### src/rtl/lane_combiner_4a1.sv
// Captures a 4-lane frame and serializes it onto one byte lane, lane 0 first.
// LANE_COMBINER_SKIP_INVALID_EN: emit only valid lanes instead of idle fill.
module lane_combiner_4a1 #(
  parameter int                DATA_W   = 8,
  parameter logic [DATA_W-1:0] IDLE_SYM = 8'hBC
) (
  input  logic              clk,
  input  logic              reset,
  input  logic [DATA_W-1:0] data_in_0,
  input  logic [DATA_W-1:0] data_in_1,
  input  logic [DATA_W-1:0] data_in_2,
  input  logic [DATA_W-1:0] data_in_3,
  input  logic              valid_in_0,
  input  logic              valid_in_1,
  input  logic              valid_in_2,
  input  logic              valid_in_3,
  output logic              ready_out,
  output logic [DATA_W-1:0] data_out,
  output logic              valid_out,
  output logic [1:0]        lane_sel,
  output logic              frame_done
);

  typedef enum logic {S_IDLE, S_SEND} state_t;

  state_t            r_state;
  state_t            w_state_nxt;
  logic [1:0]        r_cnt;
  logic [1:0]        w_cnt_nxt;
  logic [DATA_W-1:0] r_data [4];
  logic [3:0]        r_valid;
  logic [3:0]        w_vin;
  logic [1:0]        w_first;
  logic [1:0]        w_next;
  logic              w_last;
  logic              w_cap;

  assign w_vin = {valid_in_3, valid_in_2, valid_in_1, valid_in_0};

`ifdef LANE_COMBINER_SKIP_INVALID_EN
  logic w_more;

  // Descending scans leave the lowest qualifying index selected.
  always_comb begin
    w_first = 2'd0;
    w_next  = r_cnt;
    w_more  = 1'b0;
    for (int i = 3; i >= 0; i--) begin
      if (w_vin[i]) w_first = 2'(i);
      if (r_valid[i] && (2'(i) > r_cnt)) begin
        w_next = 2'(i);
        w_more = 1'b1;
      end
    end
  end

  assign w_last = (r_state == S_SEND) && !w_more;
`else
  assign w_first = 2'd0;
  assign w_next  = r_cnt + 2'd1;
  assign w_last  = (r_state == S_SEND) && (r_cnt == 2'd3);
`endif

  assign ready_out = (r_state == S_IDLE) || w_last;
  assign w_cap     = ready_out && (|w_vin);

  always_ff @(posedge clk or posedge reset) begin
    if (reset) begin
      r_state <= S_IDLE;
      r_cnt   <= 2'd0;
    end else begin
      r_state <= w_state_nxt;
      r_cnt   <= w_cnt_nxt;
    end
  end

  always_ff @(posedge clk or posedge reset) begin
    if (reset) begin
      r_valid <= 4'd0;
      for (int i = 0; i < 4; i++) r_data[i] <= '0;
    end else if (w_cap) begin
      r_valid   <= w_vin;
      r_data[0] <= data_in_0;
      r_data[1] <= data_in_1;
      r_data[2] <= data_in_2;
      r_data[3] <= data_in_3;
    end
  end

  // cnt only returns to 0 through reload or idle, never by 2-bit wrap.
  always_comb begin
    w_state_nxt = r_state;
    w_cnt_nxt   = r_cnt;
    if (w_cap) begin
      w_state_nxt = S_SEND;
      w_cnt_nxt   = w_first;
    end else if (r_state == S_SEND) begin
      if (w_last) begin
        w_state_nxt = S_IDLE;
        w_cnt_nxt   = 2'd0;
      end else begin
        w_cnt_nxt = w_next;
      end
    end
  end

  always_comb begin
    data_out   = IDLE_SYM;
    valid_out  = 1'b0;
    lane_sel   = 2'd0;
    frame_done = 1'b0;
    if (r_state == S_SEND) begin
      lane_sel   = r_cnt;
      valid_out  = r_valid[r_cnt];
      frame_done = w_last;
      if (r_valid[r_cnt]) data_out = r_data[r_cnt];
    end
  end

endmodule
### config.mk
export PLATFORM = asap7
export DESIGN_NAME = lane_combiner_4a1
export DESIGN_NICKNAME = d
export VERILOG_FILES = /design/src/rtl/lane_combiner_4a1.sv
export SDC_FILE = /design/constraint.sdc
export NUM_CORES = 1
export LEC_CHECK = 0
export CAP_MARGIN = 30
export CORE_MARGIN = 1.5
export CORE_UTILIZATION = 50
export CORNER = TC
export CTS_CLUSTER_DIAMETER = 40
export DETAILED_ROUTE_END_ITERATION = 16
export DONT_BUFFER_PORTS = 1
export PLACE_DENSITY_LB_ADDON = 0.25
export SLEW_MARGIN = 10
export SYNTH_ARGS = -nofsm -noshare
export SYNTH_HDL_FRONTEND = slang
export SYNTH_SLANG_ARGS = --single-unit
### constraint.sdc
# times in ps, capacitances in fF
create_clock -name clk -period 600 [get_ports clk]
set_input_delay 120 -clock clk [delete_from_list [all_inputs] [get_ports clk]]
set_output_delay 120 -clock clk [all_outputs]
set_load 2 [all_outputs]
## After elaboration in Yosys (flattened, before gate mapping)

Index checks and enable logic that the tools add are counted.

- Output and inout port bits: 13
- Input port bits: 38
- Register bits: 39

- Reduce and logical (&&, ||, !) cells: 5
- Muxes and demuxes: 16
- Add/subtract/negate cells: 1
- Bitwise gates (word level): 2
- $lt $le $gt $ge: 2
- Eq/ne operators: 1

Operators by type and width:

| kind | count |
|---|---|
| 8-bit two-way mux | 4 |
| 8-bit binary-select mux with 2-bit select | 1 |
| 2-bit two-way mux | 4 |
| 1-bit two-way mux | 6 |
| 4-bit OR reduction | 1 |
| 3-bit greater-or-equal comparator, second input constant | 1 |
| 2-bit by 3-bit less-than comparator with 1-bit output, second input constant | 1 |
| 2-bit NOT with 3-bit output | 1 |
| 2-bit by 1-bit adder with 2-bit output, second input constant | 1 |
| 1-bit binary-select mux with 2-bit select | 1 |
| 2-bit == test, second input constant | 1 |
| 1-bit logical AND | 2 |
| 2-bit nonzero test | 1 |
| 1-bit logical OR | 1 |
| 1-bit NOT | 1 |

## Depth between registers and ports, before layout

- Word-level depth: 6
- Mapped depth: 6

## Worst setup path after synthesis

Ideal clock, no wire load.

- Kind: register to output
- Start point: register r_cnt[1]
- End point: output port data_out[0]
- Path buffers: 0
- Cell stages (with the launch flop): 6
- Slack: 275.9 ps
- Arrival: 204.1 ps
- Path through: DFFASRHQNx1 NOR2x2 OA211x2 AOI21x1 INVx3 OA21x2

- Word-level cells in the longest chain between the ends: 6

RTL lines:

| item | RTL line | text |
|---|---|---|
| start: declaration | 28 | `logic [1:0] r_cnt;` |
| start signal: assignment | 73 | `r_cnt <= w_cnt_nxt;` |
| 2-bit NOT with 3-bit output (not written as such) | 116 | `if (r_valid[r_cnt]) data_out = r_data[r_cnt];` |
| 8-bit binary-select mux with 2-bit select | 116 |  |
| 8-bit two-way mux (not written as such) (2 in series) | 116 |  |
| 8-bit two-way mux * | 116 |  |
| 8-bit two-way mux * | 112 | `if (r_state == S_SEND) begin` |
| end: declaration | 18 | `output logic [DATA_W-1:0] data_out,` |

Every way passes the cells marked *; elsewhere a longest branch is shown, timed or not. The select of a mux whose other input is x is not followed.

## Final worst setup path

- Start point: register r_cnt[1]
- End point: output port data_out[1]

Same word-level chain as after synthesis.

==> impl_metrics.json <==
{
  "status": "finished clean",
  "grt-ovfl-total": 0,
  "gp_congestion": 0.536,
  "yosys.cell_types.count": 20,
  "die_x_um": 10.8,
  "dr.pass1.iters": 2,
  "p_int_mw": 0.267,
  "cts_tree": "done",
  "slew_headroom_pct": 36.3,
  "fmax_mhz": 2300,
  "fin_worst_skew_ps": 6.13,
  "clk_path_buf_depth": 2,
  "dieArea_um2": 116,
  "pwr-share-clk_pct": 9.9,
  "dp_cells": 292,
  "ys_seq_area_share_pct": 49.2,
  "clk_pin_slew_ps": 36,
  "cts_buffers": 5,
  "syn_area_um2": 30.1,
  "cp-start-kind": "flip-flop",
  "drive_above_1_share_pct": 27.9,
  "grt_pass1_wl_um": 814,
  "initial_core_util_pct": 51.5,
  "period_needed_ps": 435,
  "postCtsSetupBuffers": 0,
  "switchingPower_mw": 0.167,
  "htree_levels": 2,
  "worst_slew_pin_slew_ps": 204,
  "die_h_um": 10.8,
  "via_count": 1871,
  "power.leakage_nw": 19.1,
  "syn-mean-instance-area_um2": 0.143,
  "p_per_area_nw_per_um2": 13200,
  "arrival_ps": 315,
  "vias_per_cell": 6.24,
  "drt_iter0_drc": 32,
  "maxCapViolCount": 0,
  "final_nets": 281,
  "ys_ff_latch": 39,
  "area_growth_syn_to_layout_pct": 9.45,
  "ir_worst_vdd_uv": 2370,
  "hold_buffers": 0,
  "portBuffers": 0,
  "cts-root-buf": "BUFx2",
  "hold_viol_final": 0,
  "setup_tns_ps": 0,
  "n_antenna_cell": 0,
  "wl_per_cell_um": 1.77,
  "pin_count": 51,
  "fin_cells": 300,
  "comb_power_share_pct": 51.2,
  "critPathRequiredTime_ps": 480,
  "setup_viol": 0,
  "ant_nets": 0,
  "grt_util_all_layers_pct": 5.73,
  "dpl_worst_slack_ps": 226,
  "drc_errors": 0,
  "netlist_instances": 210,
  "crit_fanout": 15,
  "hpwl_um": 386,
  "rows": 28,
  "worst_slack_ps": 165,
  "worstHoldPathType": "input port to flip-flop",
  "ys_warn_count": 1,
  "drt-total-wl_um": 531,
  "rsz0062_at_grt": "false",
  "core_um2": 58.4,
  "slew_violations": 0,
  "nFillCells": 329,
  "grt_pass1_vias": 1704,
  "grt_max_degree": 70,
  "critPathCaptureType": "primary output",
  "min_period_over_period_pct": 72.5,
  "crit_type": "flip-flop to primary output",
  "seq_power_share_pct": 38.9,
  "cts_resized": 0,
  "switching_share_pct": 38.5,
  "clkSinkCount": 39,
  "insertion_delay_ps": 53
}
[sequential cells by signal, indices dropped and copies added (netlist names)]
name	flops
r_state	1
r_data	32
r_valid	4
r_cnt	2
[power groups by stage]
stage               clock, mW  combinational, mW  sequential, mW
floorplan                   0              0.222           0.165
detailed placement          0              0.223           0.172
global route           0.0456              0.235           0.172
finish                 0.0428              0.222           0.169
global placement            0              0.222           0.172
CTS                    0.0433              0.225           0.169
[critical path, cell delays in order, from the launching register on]
cell         delay (ps)
DFFASRHQNx1         110
NOR2x2               29
OA211x2              44
AOI21x1              33
INVx3                19
OA21x2               25
[cell type report]
cell class	count	area (um2)	area share, %
Inverter	27	1.21	3.68
Multi-Input combinational cell	128	12.6	38.3
Timing Repair Buffer	3	0.262	0.797
Tap cell	56	1.63	4.96
Tie cell	39	1.71	5.18
Clock buffer	8	0.714	2.17
Sequential cell	39	14.8	44.9
[cells by family (layout without fill, tap and decap cells)]
| group | after synthesis | count (layout) | share of synthesized area [%] |
|---|---|---|---|
| other | 1 | 39 | 0.145 |
| buffers and inverters | 42 | 38 | 8.77 |
| and+or+nand+nor | 65 | 65 | 19.1 |
| xor gates and xnor gates | 1 | 1 | 0.533 |
| DFF | 39 | 39 | 49.2 |
| AOI/OAI and AO/OA | 62 | 62 | 22.2 |
[cell usage in the layout (no fill, tap or decap), types with 3 or more instances in the layout]
master,count
INVx1,26
NOR2x1,3
TIEHIx1,39
AO22x1,3
OA21x2,36
NAND2x1,51
OR3x1,8
BUFx3,3
BUFx2,7
OA211x2,17
DFFASRHQNx1,39
OAI21x1,3
[worst paths after layout]
| check | start | endpoint | slack, ps | depth (start not counted) |
|---|---|---|---|---|
| max | r_cnt[1] | data_out[1] | 165 | 5 |
| min | valid_in_1 | r_valid[1] | 65 | 1 |
| max reg2reg | r_cnt[0] | r_data[21] | 224 | 5 |
| min reg2reg | r_valid[0] | r_valid[0] | 67 | 2 |
| max in group asynchronous | reset | r_data[3] | 480 | 2 |
| min in group asynchronous | reset | r_data[27] | 82 | 2 |
[per-stage QoR]
step	hold slack [ps]	instance area, um2	utilization [%]	power (mW)
2_1_floorplan	66.0	31.7	-	0.388
3_3_place_gp	68.9	32.2	55.2	0.394
3_5_place_dp	67.9	32.2	55.2	0.396
4_1_cts	63.8	32.9	56.4	0.437
5_1_grt	59.7	32.9	56.4	0.452
6_report	65.3	32.9	56.4	0.434
[routing by layer]
layer / wire length, um / part of all wire [%] / track usage [%] / vias to the layer above
M2: 186 / 35 / 11.4 / 1015
M7: 0 / 0 / 0 / -
M4: 67 / 13 / 3.71 / 41
M3: 225 / 42 / 9.91 / 110
M5: 52 / 9.8 / 3.65 / 0
M1: - / - / - / 705
M6: 0 / 0 / 0 / 0
[synth_stat cells]
cell	number	share of area [%]
NAND2x1	51	15
DFFASRHQNx1	39	49
OA21x2	36	12
INVx1	26	3.8
OA211x2	17	6.6
BUFx2	8	1.9
OR3x1	8	2.3
BUFx6f	4	1.9
AO22x1	3	1.3
BUFx3	3	0.87
NOR2x1	3	0.87
OAI21x1	3	1.2
AO21x1	2	0.58
AND2x2	1	0.29
AOI21x1	1	0.39
INVx3	1	0.24
NOR2x2	1	0.48
OR4x1	1	0.34
TIEHIx1	1	0.15
XNOR2x2	1	0.53
(Power assumes the default switching activity.)
